[config.mk]
export PLATFORM = ihp-sg13g2
export DESIGN_NAME = pipe_hazard_ctrl
export DESIGN_NICKNAME = d
export VERILOG_FILES = /design/src/rtl/pipe_hazard_ctrl.sv
export SDC_FILE = /design/constraint.sdc
export NUM_CORES = 1
export LEC_CHECK = 0
export CORE_AREA = 35 35 98 101
export CTS_BUF_LIST = sg13g2_buf_16
export DETAILED_ROUTE_END_ITERATION = 10
export DIE_AREA = 0 0 133 136
export DONT_BUFFER_PORTS = 1
export REMOVE_ABC_BUFFERS = 1
export SYNTH_ARGS = -nofsm -noshare
export SYNTH_HDL_FRONTEND = slang
export SYNTH_SLANG_ARGS = --single-unit
export TNS_END_PERCENT = 1
[constraint.sdc]
create_clock -name clk -period 1.6 [get_ports clk]
set_input_delay 0.08 -clock clk [delete_from_list [all_inputs] [get_ports clk]]
set_output_delay 0.08 -clock clk [all_outputs]
set_load 0.01 [all_outputs]
[src/rtl/pipe_hazard_ctrl.sv]
`default_nettype none
// ============================================================================
//  Module   : pipe_hazard_ctrl
//  Purpose  : Hazard and sequencing controller for a classic 5-stage pipeline.
//             Detects data hazards, stalls IF/ID, and bubbles ID control bits.
//             Flushes IF/ID on a taken branch.
//             Drains the back end before halting.
//             Optionally drives ALU operand forwarding selects.
//  Build    : define PIPE_FWD_EN to build in forwarding.
//             With forwarding, only load-use stalls.
//             Without it, any EX/MEM producer stalls and forward_a/b are 00.
//  Ports    : clk, startin_n (async active-low reset)
//             if_id_rs/rt, if_id_uses_rt     - ID source registers
//             id_ex_rs/rt                    - EX source registers
//             id_ex_rd/ex_mem_rd/mem_wb_rd   - stage destinations
//             *_reg_write, id_ex_mem_read    - stage control bits
//             branch_taken, halt_id          - control-flow events
//             pc_write, if_id_write          - pipeline enables
//             if_id_flush, ctrl_bubble       - pipeline squash
//             forward_a/b                    - operand selects
//             running, halted                - status
//             stall_count                    - saturating stall counter
//  Revision : 1.0 - initial release
// ============================================================================
module pipe_hazard_ctrl (
    input  logic       clk,
    input  logic       startin_n,
    input  logic [4:0] if_id_rs,
    input  logic [4:0] if_id_rt,
    input  logic       if_id_uses_rt,
    input  logic [4:0] id_ex_rs,
    input  logic [4:0] id_ex_rt,
    input  logic [4:0] id_ex_rd,
    input  logic [4:0] ex_mem_rd,
    input  logic [4:0] mem_wb_rd,
    input  logic       id_ex_reg_write,
    input  logic       ex_mem_reg_write,
    input  logic       mem_wb_reg_write,
    input  logic       id_ex_mem_read,
    input  logic       branch_taken,
    input  logic       halt_id,
    output logic       pc_write,
    output logic       if_id_write,
    output logic       if_id_flush,
    output logic       ctrl_bubble,
    output logic [1:0] forward_a,
    output logic [1:0] forward_b,
    output logic       running,
    output logic       halted,
    output logic [7:0] stall_count
);

    localparam logic [2:0] c_idle  = 3'd0;
    localparam logic [2:0] c_run   = 3'd1;
    localparam logic [2:0] c_stall = 3'd2;
    localparam logic [2:0] c_drain = 3'd3;
    localparam logic [2:0] c_halt  = 3'd4;

    // Last DRAIN cycle index: cycles 0,1,2 let EX, MEM and WB empty.
    localparam logic [1:0] c_drain_last = 2'd2;

    logic [2:0] r_state;
    logic [1:0] r_drain;
    logic [7:0] r_stall_count;

    logic [2:0] w_next;
    logic [1:0] w_drain_next;
    logic       w_stall;
    logic       w_hazard;
    logic       w_pc_write;
    logic       w_if_id_write;
    logic       w_if_id_flush;
    logic       w_ctrl_bubble;

    // Register 0 is hardwired; a producer only counts if it actually writes.
    function automatic logic f_match(input logic [4:0] rd, input logic we,
                                     input logic [4:0] src);
        return we && (rd != 5'd0) && (rd == src);
    endfunction

`ifdef PIPE_FWD_EN
    logic w_unused_fwd;
    assign w_unused_fwd = 1'b0;

    // Forwarding covers every ALU producer; only a load in EX cannot be
    // forwarded in time for the dependent instruction in ID.
    assign w_hazard = id_ex_mem_read &&
                      (f_match(id_ex_rd, id_ex_reg_write, if_id_rs) ||
                       (if_id_uses_rt && f_match(id_ex_rd, id_ex_reg_write, if_id_rt)));

    // EX/MEM holds the younger result, so it wins over MEM/WB.
    // Selects are held at 00 in IDLE, which also covers the reset period.
    always_comb begin
        forward_a = 2'b00;
        forward_b = 2'b00;
        if (r_state != c_idle) begin
            if (f_match(ex_mem_rd, ex_mem_reg_write, id_ex_rs))
                forward_a = 2'b10;
            else if (f_match(mem_wb_rd, mem_wb_reg_write, id_ex_rs))
                forward_a = 2'b01;
            if (f_match(ex_mem_rd, ex_mem_reg_write, id_ex_rt))
                forward_b = 2'b10;
            else if (f_match(mem_wb_rd, mem_wb_reg_write, id_ex_rt))
                forward_b = 2'b01;
        end
    end
`else
    logic w_unused_fwd;
    assign w_unused_fwd = ^{id_ex_rs, id_ex_rt, mem_wb_rd, mem_wb_reg_write,
                            id_ex_mem_read};

    // Without forwarding, wait until the producer reaches WB.  The register
    // file writes before it reads, so a MEM/WB producer never stalls.
    assign w_hazard = f_match(id_ex_rd, id_ex_reg_write, if_id_rs) ||
                      f_match(ex_mem_rd, ex_mem_reg_write, if_id_rs) ||
                      (if_id_uses_rt &&
                       (f_match(id_ex_rd, id_ex_reg_write, if_id_rt) ||
                        f_match(ex_mem_rd, ex_mem_reg_write, if_id_rt)));

    assign forward_a = 2'b00;
    assign forward_b = 2'b00;
`endif

    // Enables must react in the same cycle as the hazard, so they are decoded
    // from the registered state and the current stage information.
    always_comb begin
        w_next        = r_state;
        w_drain_next  = r_drain;
        w_stall       = 1'b0;
        w_pc_write    = 1'b0;
        w_if_id_write = 1'b0;
        w_if_id_flush = 1'b0;
        w_ctrl_bubble = 1'b1;
        case (r_state)
            c_idle: begin
                w_next = c_run;
            end
            c_run, c_stall: begin
                if (branch_taken) begin
                    // Redirect wins over a stall; the stalled ID instruction
                    // is on the wrong path anyway.
                    w_pc_write    = 1'b1;
                    w_if_id_write = 1'b1;
                    w_if_id_flush = 1'b1;
                    w_next        = c_run;
                end else if (w_hazard) begin
                    w_stall = 1'b1;
                    w_next  = c_stall;
                end else if (halt_id) begin
                    w_next       = c_drain;
                    w_drain_next = 2'd0;
                end else begin
                    w_pc_write    = 1'b1;
                    w_if_id_write = 1'b1;
                    w_ctrl_bubble = 1'b0;
                    w_next        = c_run;
                end
            end
            c_drain: begin
                // Only the branch right behind the halt can still redirect.
                if (branch_taken && (r_drain == 2'd0)) begin
                    w_pc_write    = 1'b1;
                    w_if_id_write = 1'b1;
                    w_if_id_flush = 1'b1;
                    w_next        = c_run;
                end else if (r_drain == c_drain_last) begin
                    w_next = c_halt;
                end else begin
                    w_drain_next = r_drain + 2'd1;
                end
            end
            c_halt: begin
                w_next = c_halt;
            end
            default: begin
                w_next = c_idle;
            end
        endcase
    end

    always_ff @(posedge clk or negedge startin_n) begin
        if (!startin_n) begin
            r_state       <= c_idle;
            r_drain       <= 2'd0;
            r_stall_count <= 8'd0;
        end else begin
            r_state <= w_next;
            r_drain <= w_drain_next;
            if (w_stall && (r_stall_count != 8'hFF))
                r_stall_count <= r_stall_count + 8'd1;
        end
    end

    assign pc_write    = w_pc_write;
    assign if_id_write = w_if_id_write;
    assign if_id_flush = w_if_id_flush;
    assign ctrl_bubble = w_ctrl_bubble;
    assign running     = (r_state == c_run) || (r_state == c_stall);
    assign halted      = (r_state == c_halt);
    assign stall_count = r_stall_count;

endmodule
`default_nettype wire
# Word level (Yosys, flattened, before mapping)
# Index checks and enable logic that the tools add are counted.
[op_classes]
add_sub_neg = 2
n_div = 0
shift = 0
bitwise_logic = 0
reduce_logical = 20
n_lt_le_gt_ge = 0
mux = 26
n_eq_ne = 16
mul = 0
[op_table]
columns = ["cell", "count"]
rows = [
  ["== test 5 bit", 4],
  ["two-way mux 2 bit", 8],
  ["two-way mux 1 bit", 12],
  ["case mux 3 bit (4 select lines)", 1],
  ["!= test 2 bit (second input constant)", 5],
  ["nonzero test 5 bit", 2],
  ["logical AND 1 bit", 9],
  ["adder 8 x 1 -> 8 bit (second input constant)", 1],
  ["!= test 8 bit (second input constant)", 1],
  ["== test 3 x 2 -> 1 bit (second input constant)", 2],
  ["two-way mux 3 bit", 2],
  ["AND reduction 6 bit", 1],
  ["logical OR 1 bit", 4],
  ["case mux 1 bit (2 select lines)", 2],
  ["case mux 2 bit (2 select lines)", 1],
  ["== test 3 x 1 -> 1 bit (second input constant)", 1],
  ["== test 3 bit (second input constant)", 1],
  ["zero test 3 bit", 1],
  ["!= test 3 bit (second input constant)", 1],
  ["adder 2 x 1 -> 2 bit (second input constant)", 1],
  ["== test 2 bit (second input constant)", 1],
  ["zero test 2 bit", 1],
  ["nonzero test 2 bit", 1],
  ["OR reduction 2 bit", 1],
]
[word_totals]
latch_bits = 0
word_cells = 67
ff_bits = 13
mem_bits_ro = 0
inputBits = 44
ram_bits = 0
out_inout_bits = 18
n_memories = 0

# Logic depth before layout (Yosys ltp)
# Gate-level depths: netlist (run 1).
[logic_depth]
depth_word = 10
ltp_mapped = 8

# Least setup slack after synthesis (run 1)
# OpenSTA, ideal clock, no wires.
[synth_timing]
kind = "register to register"
from = "register r_stall_count[0] (netlist: stall_count[0])"
to = "register r_stall_count[6] (netlist: stall_count[6])"
stages_incl_launch_ff = 6
synth_period_minus_slack_ns = 1.036
n_path_buf = 0
setup_slack_ns = 0.564
setup_ns = 0.119
t_arrival_ns = 0.917
cell_sequence = "dfrbpq_1 -> and2_1 -> and3_1 -> and4_1 -> nand3_1 -> mux2_1"
[synth_between]
elab_chain_cells = 2
[synth_lines]
columns = ["item", "line_no", "source"]
rows = [
  ["start: declaration", "64", "logic [7:0] r_stall_count;"],
  ["start signal: assignment", "190", "r_stall_count <= r_stall_count + 8'd1;"],
  ["parallel branches: the longest is 2 deep, another holds adder 8 x 1 -> 8 bit", "n/a", ""],
]
# Parallel ways; which one is timed is not known.
# A chain may end at the register's enable or synchronous reset.

# Worst setup path after layout (run 1)
[layout_timing]
from = "input port ex_mem_rd[2]"
to = "output port if_id_write"
[layout_between]
elab_chain_cells = 9
[layout_lines]
columns = ["item", "line_no", "source"]
rows = [
  ["start: declaration", "34", "input logic [4:0] ex_mem_rd,"],
  ["nonzero test 5 bit", "78", "return we && (rd != 5'd0) && (rd == src);"],
  ["logical AND 1 bit (2 in series)", "78", ""],
  ["logical OR 1 bit", "117", "(f_match(id_ex_rd, id_ex_reg_write, if_id_rt) ||"],
  ["logical AND 1 bit", "116", "(if_id_uses_rt &&"],
  ["logical OR 1 bit *", "115", "f_match(ex_mem_rd, ex_mem_reg_write, if_id_rs) ||"],
  ["two-way mux 1 bit *", "146", "end else if (w_hazard) begin"],
  ["two-way mux 1 bit *", "139", "if (branch_taken) begin"],
  ["case mux 1 bit (2 select lines) *", "134", "case (r_state)"],
  ["end: declaration", "43", "output logic if_id_write,"],
]
# Every way passes the cells marked *; elsewhere a longest branch is shown, timed or not.

==> results.yml, run 1 <==
clock_network:
  htree_num_levels: 1
  cts_setup_buffers: 0
  clk_pin_slew_ps: 20
  cts_tree: "done"
  insertion_delay_ps: 120
  clock_sinks: 13
  clock_path_buffers: 2
  cts_root_buf: "buf_16"
  cts_resized: 0
  cts_made_buffers: 3
  hold_buffers: 0
worst_setup_path:
  r2r_slack_ps: 430
  crit_fanout: 8
  cp.depth: 6
  path_delay_family: "compound AO/OA/AOI/OAI gates"
  crit_required_ps: 1520
  cp-start-kind: "input port"
  path_class: "input port to primary output"
  cp.arrival_ps: 1110
  slowest_stage: "o21ai_1"
  r2r-end: "stall_count[3]"
  crit_path_end_kind: "primary output"
  timing.rr.start: "r_state[1]"
  path_cells: "nor4_1 -> a221oi_1 -> a22oi_1 -> o21ai_1 -> nor2_2 -> a21o_1"
  crit_buf_inv: 0
  slowest_delay_ps: 240
  reg2regPathDepth: 6
synthesis:
  synth_ff_type: "dfrbpq_1"
  ys_seq_area_share_pct: 35.6
  yosys.area.top_type: "dfrbpq_1"
  syn-cell-area_sq_um: 1790
  syn_inst: 123
  yosysMostFrequentCell: "xor2_1"
  synth_seq_cells: 13
  synth_top_area_share_pct: 35.6
  synth.distinct_cells: 28
  synth_area_leaders: "dfrbpq_1 36%, xor2_1 13%, xnor2_1 6.5%, nand2_1 4.5%, a221oi_1 4.1%"
  avgSynthCellArea_sq_um: 14.5
  yosysWarnings: 1
  ys_top_cells_by_count: "16 x xor2_1, 13 x dfrbpq_1, 12 x inv_1"
power_and_ir_drop:
  irDropWorstVdd_mv: 3.69
  switchingPower_w: 0.000305
  leakagePower_nw: 128
  power_w: 0.00121
  intPower_w: 0.000902
  power_per_cell_area_nw_per_um2: 628
  switching_share_pct: 25.3
  share_comb_of_total_power_pct: 21.2
  pwr-share-seq_pct: 48.6
  pwr-share-clk_pct: 30.2
layout:
  areaGrowthSynthToFinish_pct: 7.51
  final_net_count: 172
  fin_cells: 127
  n_antenna_cell: 0
  layout-drive-gt1-share_pct: 6.30
sta:
  min_period_ps: 1190
  tightest_slew_ps: 432
  finalSetupTns_ps: 0
  drv_fanout: 0
  max_freq_ghz: 0.842
  grt_setup_unrepaired: "no"
  period_share_pct: 74.2
  slew_headroom_pct: 82.8
  fin_worst_skew_ps: 2.00
  drv_slew: 0
  setup_violations: 0
  finalHoldViolations: 0
detailed_routing:
  detail_route.iter0.violations: 46
  drtAntennaViolNets: 0
  drt-total-wl_mm: 4.19
  route.metal3.wl_mm: 1.92
  drc: 0
  num_vias: 830
  wl_per_cell_um: 33.0
  drtPass1Iterations: 4
  vias_per_cell: 6.54
  route.metal4.wl_um: 34
  metal2_length_mm: 2.23
global_routing:
  grt_pass1_wl_mm: 6.07
  antenna_found_initial: 0
  grt.overflow.total: 0
  grt_max_degree: 14
  grt_pass1_vias: 829
  grt_usage_pct: 3.10
placed_design:
  place_inst: 123
  io_buffers: 0
  gp_congestion: 0.543
  dpl.hpwl_mm: 3.71
floorplan:
  start_util_pct: 47.0
  die_x_um: 133
  core-area_sq_um: 3800
  pin_count: 62
  dieArea_sq_um: 18100
  fp-row-count: 16
  die_height_um: 136
  tap-cell-count: 0
hold_path:
  hp-class: "input port to async pin"
run:
  cap_viol_max_count: 0
status:
  status: "complete, no violations"
-- layout make-up --
| class | count | area [sq um] |
|---|---|---|
| clock buffer | 3 | 136 |
| sequential | 13 | 637 |
| inverter | 12 | 65.3 |
| multi-input combinational | 91 | 1030 |
| fill | 214 | 1880 |
| tie | 4 | 29.0 |
| clock inverter | 1 | 5.44 |
| timing repair buffer | 3 | 21.8 |
-- layer usage --
layer | vias up | global-route usage (%) | part of all wire [%]
Metal5 | - | 0 | 0
Metal4 | 0 | 0.0507 | 0.81
Metal3 | 6 | 5.18 | 46
Metal2 | 394 | 7.45 | 53
Metal1 | 430 | - | -
-- power by group through the flow --
| stage | Combinational [W] | Sequential (W) | Clock (W) |
|---|---|---|---|
| final | 0.000255 | 0.000587 | 0.000364 |
| after detailed placement | 0.000259 | 0.000590 | 0 |
| after global placement | 0.000254 | 0.000588 | 0 |
| after CTS | 0.000259 | 0.000587 | 0.000369 |
| after global routing | 0.000286 | 0.000594 | 0.000378 |
| after floorplan | 0.000206 | 0.000575 | 0 |
-- worst max-delay path by stage --
stage                            start              to  slack (ps)
final                     ex_mem_rd[2]     if_id_write         410
after global routing      ex_mem_rd[2]        pc_write         250
after global placement     id_ex_rd[2]  stall_count[6]         310
after CTS                 ex_mem_rd[2]     if_id_write         400
after detailed placement   if_id_rt[2]  stall_count[5]         290
after floorplan            id_ex_rd[1]  stall_count[6]         420
-- flip-flops by register name, indices dropped and copies added, names as in the netlist --
name         flops
stall_count      8
r_state          3
r_drain          2
-- cells in the final DEF, fill, tap and decap left out, types with 3 or more instances in the layout --
master and instances:
buf_16 3, dfrbpq_1 13, a22oi_1 3, buf_1 3, o21ai_1 6, a221oi_1 5, xor2_1 16, nor4_1 5
nand3_1 8, nor2_1 7, inv_1 13, nand2_1 11, xnor2_1 8, or2_1 4, tielo 4
-- worst register-to-register path, stage by stage, from the launching register on --
cell and delay [ps]:
dfrbpq_1 210, xnor2_1 140, nor2_2 160, nand2_1 140, a21oi_2 130, nand4_1 150, xnor2_1 120
-- cell families (layout without fill, tap and decap cells) --
family,Yosys count,after routing,share of synthesized area [%]
and+or+nand+nor,48,48,25.3
xor gates and xnor gates,24,24,19.5
AOI/OAI and AO/OA,18,18,11.7
buffers and inverters,18,19,6.50
DFF,13,13,35.6
other,1,4,0.406
muxes,1,1,1.02
-- stage by stage --
| step | util [%] | hold WS [ps] | instance area (sq um) | setup WS (ps) |
|---|---|---|---|---|
| after CTS | 50.5 | 59.6 | 1920 | 396 |
| after floorplan | - | 177 | 1760 | 416 |
| final | 50.5 | 56.2 | 1920 | 413 |
| after global placement | 46.8 | 187 | 1780 | 315 |
| after global routing | 50.5 | 63.0 | 1920 | 255 |
| after detailed placement | 46.8 | 187 | 1780 | 289 |
Note: power is estimated with default switching activity, not from simulation.
==> run 2, diff against run 1 <==
clock period = 1.1 ns   (was 1.6 ns; I/O delays follow)
==> run 2 against run 1 <==
Flip-flop and latch count did not move. Wire length up 5.0%. Sequential power is 40% higher. Critical path type is now flop to flop.
==> results.yml, run 2 (synthesis gave the netlist of run 1 again) <==
layout:
  n_antenna_cell: 0
  layout-drive-gt1-share_pct: 9.63
  final_common_cell: "xor2_1"
  final_cell_mix: "16 x xor2_1, 13 x inv_1, 13 x dfrbpq_1, 10 x nand2_1, 10 x buf_1"
  areaGrowthSynthToFinish_pct: 12.3
  largest_reg_flops: 8
  final_net_count: 180
floorplan:
  pin_count: 62
  die_x_um: 133
  core-area_sq_um: 3800
  fp-row-count: 16
  dieArea_sq_um: 18100
  tap-cell-count: 0
  start_util_pct: 47.0
  die_height_um: 136
detailed_routing:
  route.metal3.wl_mm: 1.93
  metal2_length_mm: 2.39
  vias_per_cell: 6.15
  drtAntennaViolNets: 0
  wl_per_cell_um: 32.6
  detail_route.iter0.violations: 41
  drc: 0
  num_vias: 830
  route.metal4.wl_um: 73
  drt-total-wl_mm: 4.40
  drtPass1Iterations: 4
power_and_ir_drop:
  leakagePower_nw: 121
  irDropWorstVdd_mv: 19.6
  power_per_cell_area_nw_per_um2: 902
clock_network:
  cts_made_buffers: 3
  insertion_delay_ps: 120
  clock_path_buffers: 2
  cts_setup_buffers: 0
  htree_num_levels: 1
  cts_tree: "done"
  clock_sinks: 13
  clk_pin_slew_ps: 20
  cts_root_buf: "buf_16"
global_routing:
  antenna_found_initial: 0
  grt_pass1_vias: 876
  grt.overflow.total: 0
  grt_usage_pct: 3.30
  grt_max_degree: 14
  grt_pass1_wl_mm: 6.25
worst_setup_path:
  cp-start-kind: "flop"
  crit_path_end_kind: "flop"
  path_class: "flop to flop"
  crit_fanout: 3
  cp.arrival_ps: 1060
  crit_required_ps: 1110
hold_path:
  hp-class: "input port to async pin"
placed_design:
  dp_slack_ps: -2.12
  gp_congestion: 0.542
  dpl.hpwl_mm: 3.82
  io_buffers: 0
sta:
  max_freq_ghz: 0.950
  setup_violations: 0
  whs_ps: 29.2
  tightest_slew_ps: 188
  slew_headroom_pct: 92.5
  min_period_ps: 1050
  grt_setup_unrepaired: "no"
  finalHoldViolations: 0
  fin_worst_skew_ps: 1.02
  period_share_pct: 95.7
  drv_slew: 0
  fin_ws_ps: 47.5
  drv_fanout: 0
run:
  cap_viol_max_count: 0
status:
  status: "complete, no violations"
==> run 2: layout make-up <==
class	instances	area [sq um]
Clock buffer	3	136
Clock inverter	1	5.44
Fill cell	228	1800
Inverter	12	65.3
Multi-Input combinational cell	91	1050
Sequential cell	13	637
Tie cell	4	29.0
Timing Repair Buffer	11	81.6
==> run 2: per-stage QoR <==
| step | total power [W] | setup TNS (ps) | instance area, sq um | cells | util [%] |
|---|---|---|---|---|---|
| floorplan | 0.00113 | -93.3 | 1760 | 120 | - |
| CTS | 0.00182 | 0 | 1980 | 135 | 52.1 |
| global placement | 0.00127 | 0 | 1840 | 131 | 48.4 |
| global route | 0.00191 | 0 | 2010 | 135 | 52.8 |
| finish | 0.00181 | 0 | 2010 | 135 | 52.8 |
| detailed placement | 0.00128 | -2.12 | 1840 | 131 | 48.4 |
==> run 2: where the power goes <==
part	total, W	switching, W	internal, W
Clock	0.000538	0.000138	0.000400
Sequential	0.000824	0.0000563	0.000768
Combinational	0.000448	0.000268	0.000179
Total	0.00181	0.000463	0.00135
==> run 2: routing by layer <==
layer   part of all wire (%)  global-route usage [%]  vias up
Metal5                     0                       0        -
Metal4                   1.7                       0        0
Metal3                    44                    5.32       20
Metal2                    54                    8.22      366
Metal1                     -                       -      444
==> run 2: critical path, stage by stage (launching register included) <==
cell      delay [ps]
dfrbpq_1         180
and2_1           120
and3_2           170
and4_1           180
nand3_1          130
mux2_1           160
==> run 2: timing repair <==
item	CTS	global route
resized for setup	0	4
endpoints found under the setup margin	0	6
hold buffers	0	0
==> run 2: path summary, 6_finish.rpt <==
kind | startpoint | endpoint | slack [ps] | depth (start not counted)
max reg2reg | stall_count[1] | stall_count[6] | 50 | 5
max in group asynchronous | startin_n | r_drain[1] | 1050 | 0
min reg2reg | r_state[2] | r_state[0] | 330 | 1
max | stall_count[1] | stall_count[6] | 50 | 5
min | startin_n | stall_count[6] | 30 | 0
min in group clk | branch_taken | r_state[0] | 110 | 2
==> run 3, diff against run 2 <==
CTS_CLUSTER_DIAMETER = 200   (was not set)
SETUP_SLACK_MARGIN = 0.5   (was not set)
==> run 3 against run 2 <==
Final area increased by 5.8%. Clock power about the same. Combinational power increased by 25%. Power increased by 6.4%. Worst hold slack about the same. Critical endpoint is now stall_count[4].
==> results.yml, run 3 (synthesis gave the netlist of run 1 again) <==
status:
  status: "complete, no violations"
floorplan:
  fp-row-count: 16
  pin_count: 62
  die_x_um: 133
  start_util_pct: 47.0
  tap-cell-count: 0
  die_height_um: 136
  core-area_sq_um: 3800
  dieArea_sq_um: 18100
placed_design:
  dpl_cell_area_sq_um: 1840
  io_buffers: 0
  dpl.hpwl_mm: 3.82
  gp_congestion: 0.542
global_routing:
  grt.overflow.total: 0
  antenna_found_initial: 0
  grt_max_degree: 14
  grt_pass1_vias: 917
  grt_pass1_wl_mm: 6.69
  grt_usage_pct: 3.50
detailed_routing:
  detail_route.iter0.violations: 43
  num_vias: 904
  drtPass1Iterations: 4
  drtAntennaViolNets: 0
  drc: 0
  wl_per_cell_um: 30.9
  drt-total-wl_mm: 4.64
  vias_per_cell: 6.03
worst_setup_path:
  timing.rr.start: "r_state[0]"
  crit_fanout: 5
  path_delay_family: "simple AND/OR/NAND/NOR gates"
  path_cells: "xnor2_1 -> nor2_2 -> nand2_2 -> a21oi_2 -> buf_1 -> nand3_1 -> xnor2_1"
  reg2regPathDepth: 7
  setup.worst_path.start: "r_state[0]"
  cp.arrival_ps: 1000
  cp-endpoint: "stall_count[4]"
  crit_path_end_kind: "flop"
  cp.depth: 7
  crit_required_ps: 1100
  crit_buf_inv: 1
  cp-start-kind: "flop"
  slowest_stage: "dfrbpq_2"
  slowest_delay_ps: 200
  r2r-end: "stall_count[4]"
  r2r_slack_ps: 100
  cp_common_cell: "xnor2_1"
  path_class: "flop to flop"
clock_network:
  cts_made_buffers: 3
  clock_path_buffers: 2
  insertion_delay_ps: 120
  cts_tree: "done"
  cts_root_buf: "buf_16"
  clock_sinks: 13
  clk_pin_slew_ps: 20
  htree_num_levels: 1
sta:
  slew_headroom_pct: 92.4
  grt_setup_unrepaired: "yes"
  fin_worst_skew_ps: 0.725
  period_share_pct: 91.1
  max_freq_ghz: 0.998
  setup_violations: 0
  drv_fanout: 0
  finalHoldViolations: 0
  min_period_ps: 1000
  drv_slew: 0
  tightest_slew_ps: 190
run:
  cap_viol_max_count: 0
layout:
  final_net_count: 195
  final_cell_mix: "23 x buf_1, 16 x xor2_1, 13 x inv_1, 12 x dfrbpq_1, 10 x nand2_1"
  final_area_sq_um: 2120
  areaGrowthSynthToFinish_pct: 18.8
  largest_reg_flops: 8
  final_common_cell: "buf_1"
  layout-drive-gt1-share_pct: 10.7
  n_antenna_cell: 0
power_and_ir_drop:
  power_per_cell_area_nw_per_um2: 907
  power_w: 0.00193
  leakagePower_nw: 115
  irDropWorstVdd_mv: 15.2
hold_path:
  hp-class: "input port to async pin"
[run 3: changes by cell type in the layout (fill, tap and decap cells not counted), sizes merged]
cell and change:
buf +15
[run 3: metal layers]
layer	global-route usage [%]	share of wire (%)	wire length [um]
Metal5	0	0	0
Metal4	0	2.9	135
Metal3	5.41	43	1980
Metal2	9.03	55	2530
[run 3: how the worst min path moves through the flow]
| stage | slack (ps) | end | cells past startpoint | startpoint |
|---|---|---|---|---|
| after floorplan | 150 | r_drain[0] | 0 | startin_n |
| after CTS | 30 | stall_count[6] | 0 | startin_n |
| after global routing | 30 | r_state[1] | 0 | startin_n |
| final | 30 | stall_count[6] | 0 | startin_n |
| after global placement | 160 | stall_count[6] | 0 | startin_n |
| after detailed placement | 160 | stall_count[6] | 0 | startin_n |
[run 3: area by class of cell]
cell class / instances / area (sq um)
Clock inverter: 1 / 5.44
Timing Repair Buffer: 26 / 194
Fill cell: 222 / 1680
Inverter: 12 / 65.3
Clock buffer: 3 / 136
Sequential cell: 13 / 639
Multi-Input combinational cell: 91 / 1050
Tie cell: 4 / 29.0
[run 3: report_power, final]
group	internal, W	switching [W]
clock	0.000400	0.000138
combinational	0.000249	0.000309
sequential	0.000771	0.0000596
[run 3: timing repair]
action	CTS	global route
gates resized for setup	5	2
hold buffers	0	0
setup buffers	13	2
pin swaps	7	5
endpoints found under the setup margin	19	19
[run 3: stage by stage]
stage | hold WS, ps | util [%] | setup slack, ps | TNS, ps | std cells
floorplan | 152 | - | -58.5 | -93.3 | 120
global placement | 162 | 48.4 | 25.1 | 0 | 131
detailed placement | 161 | 48.4 | -2.12 | -2.12 | 131
CTS | 27.9 | 55.3 | 123 | 0 | 148
global route | 28.8 | 55.8 | 35.0 | 0 | 150
finish | 29.3 | 55.8 | 97.5 | 0 | 150
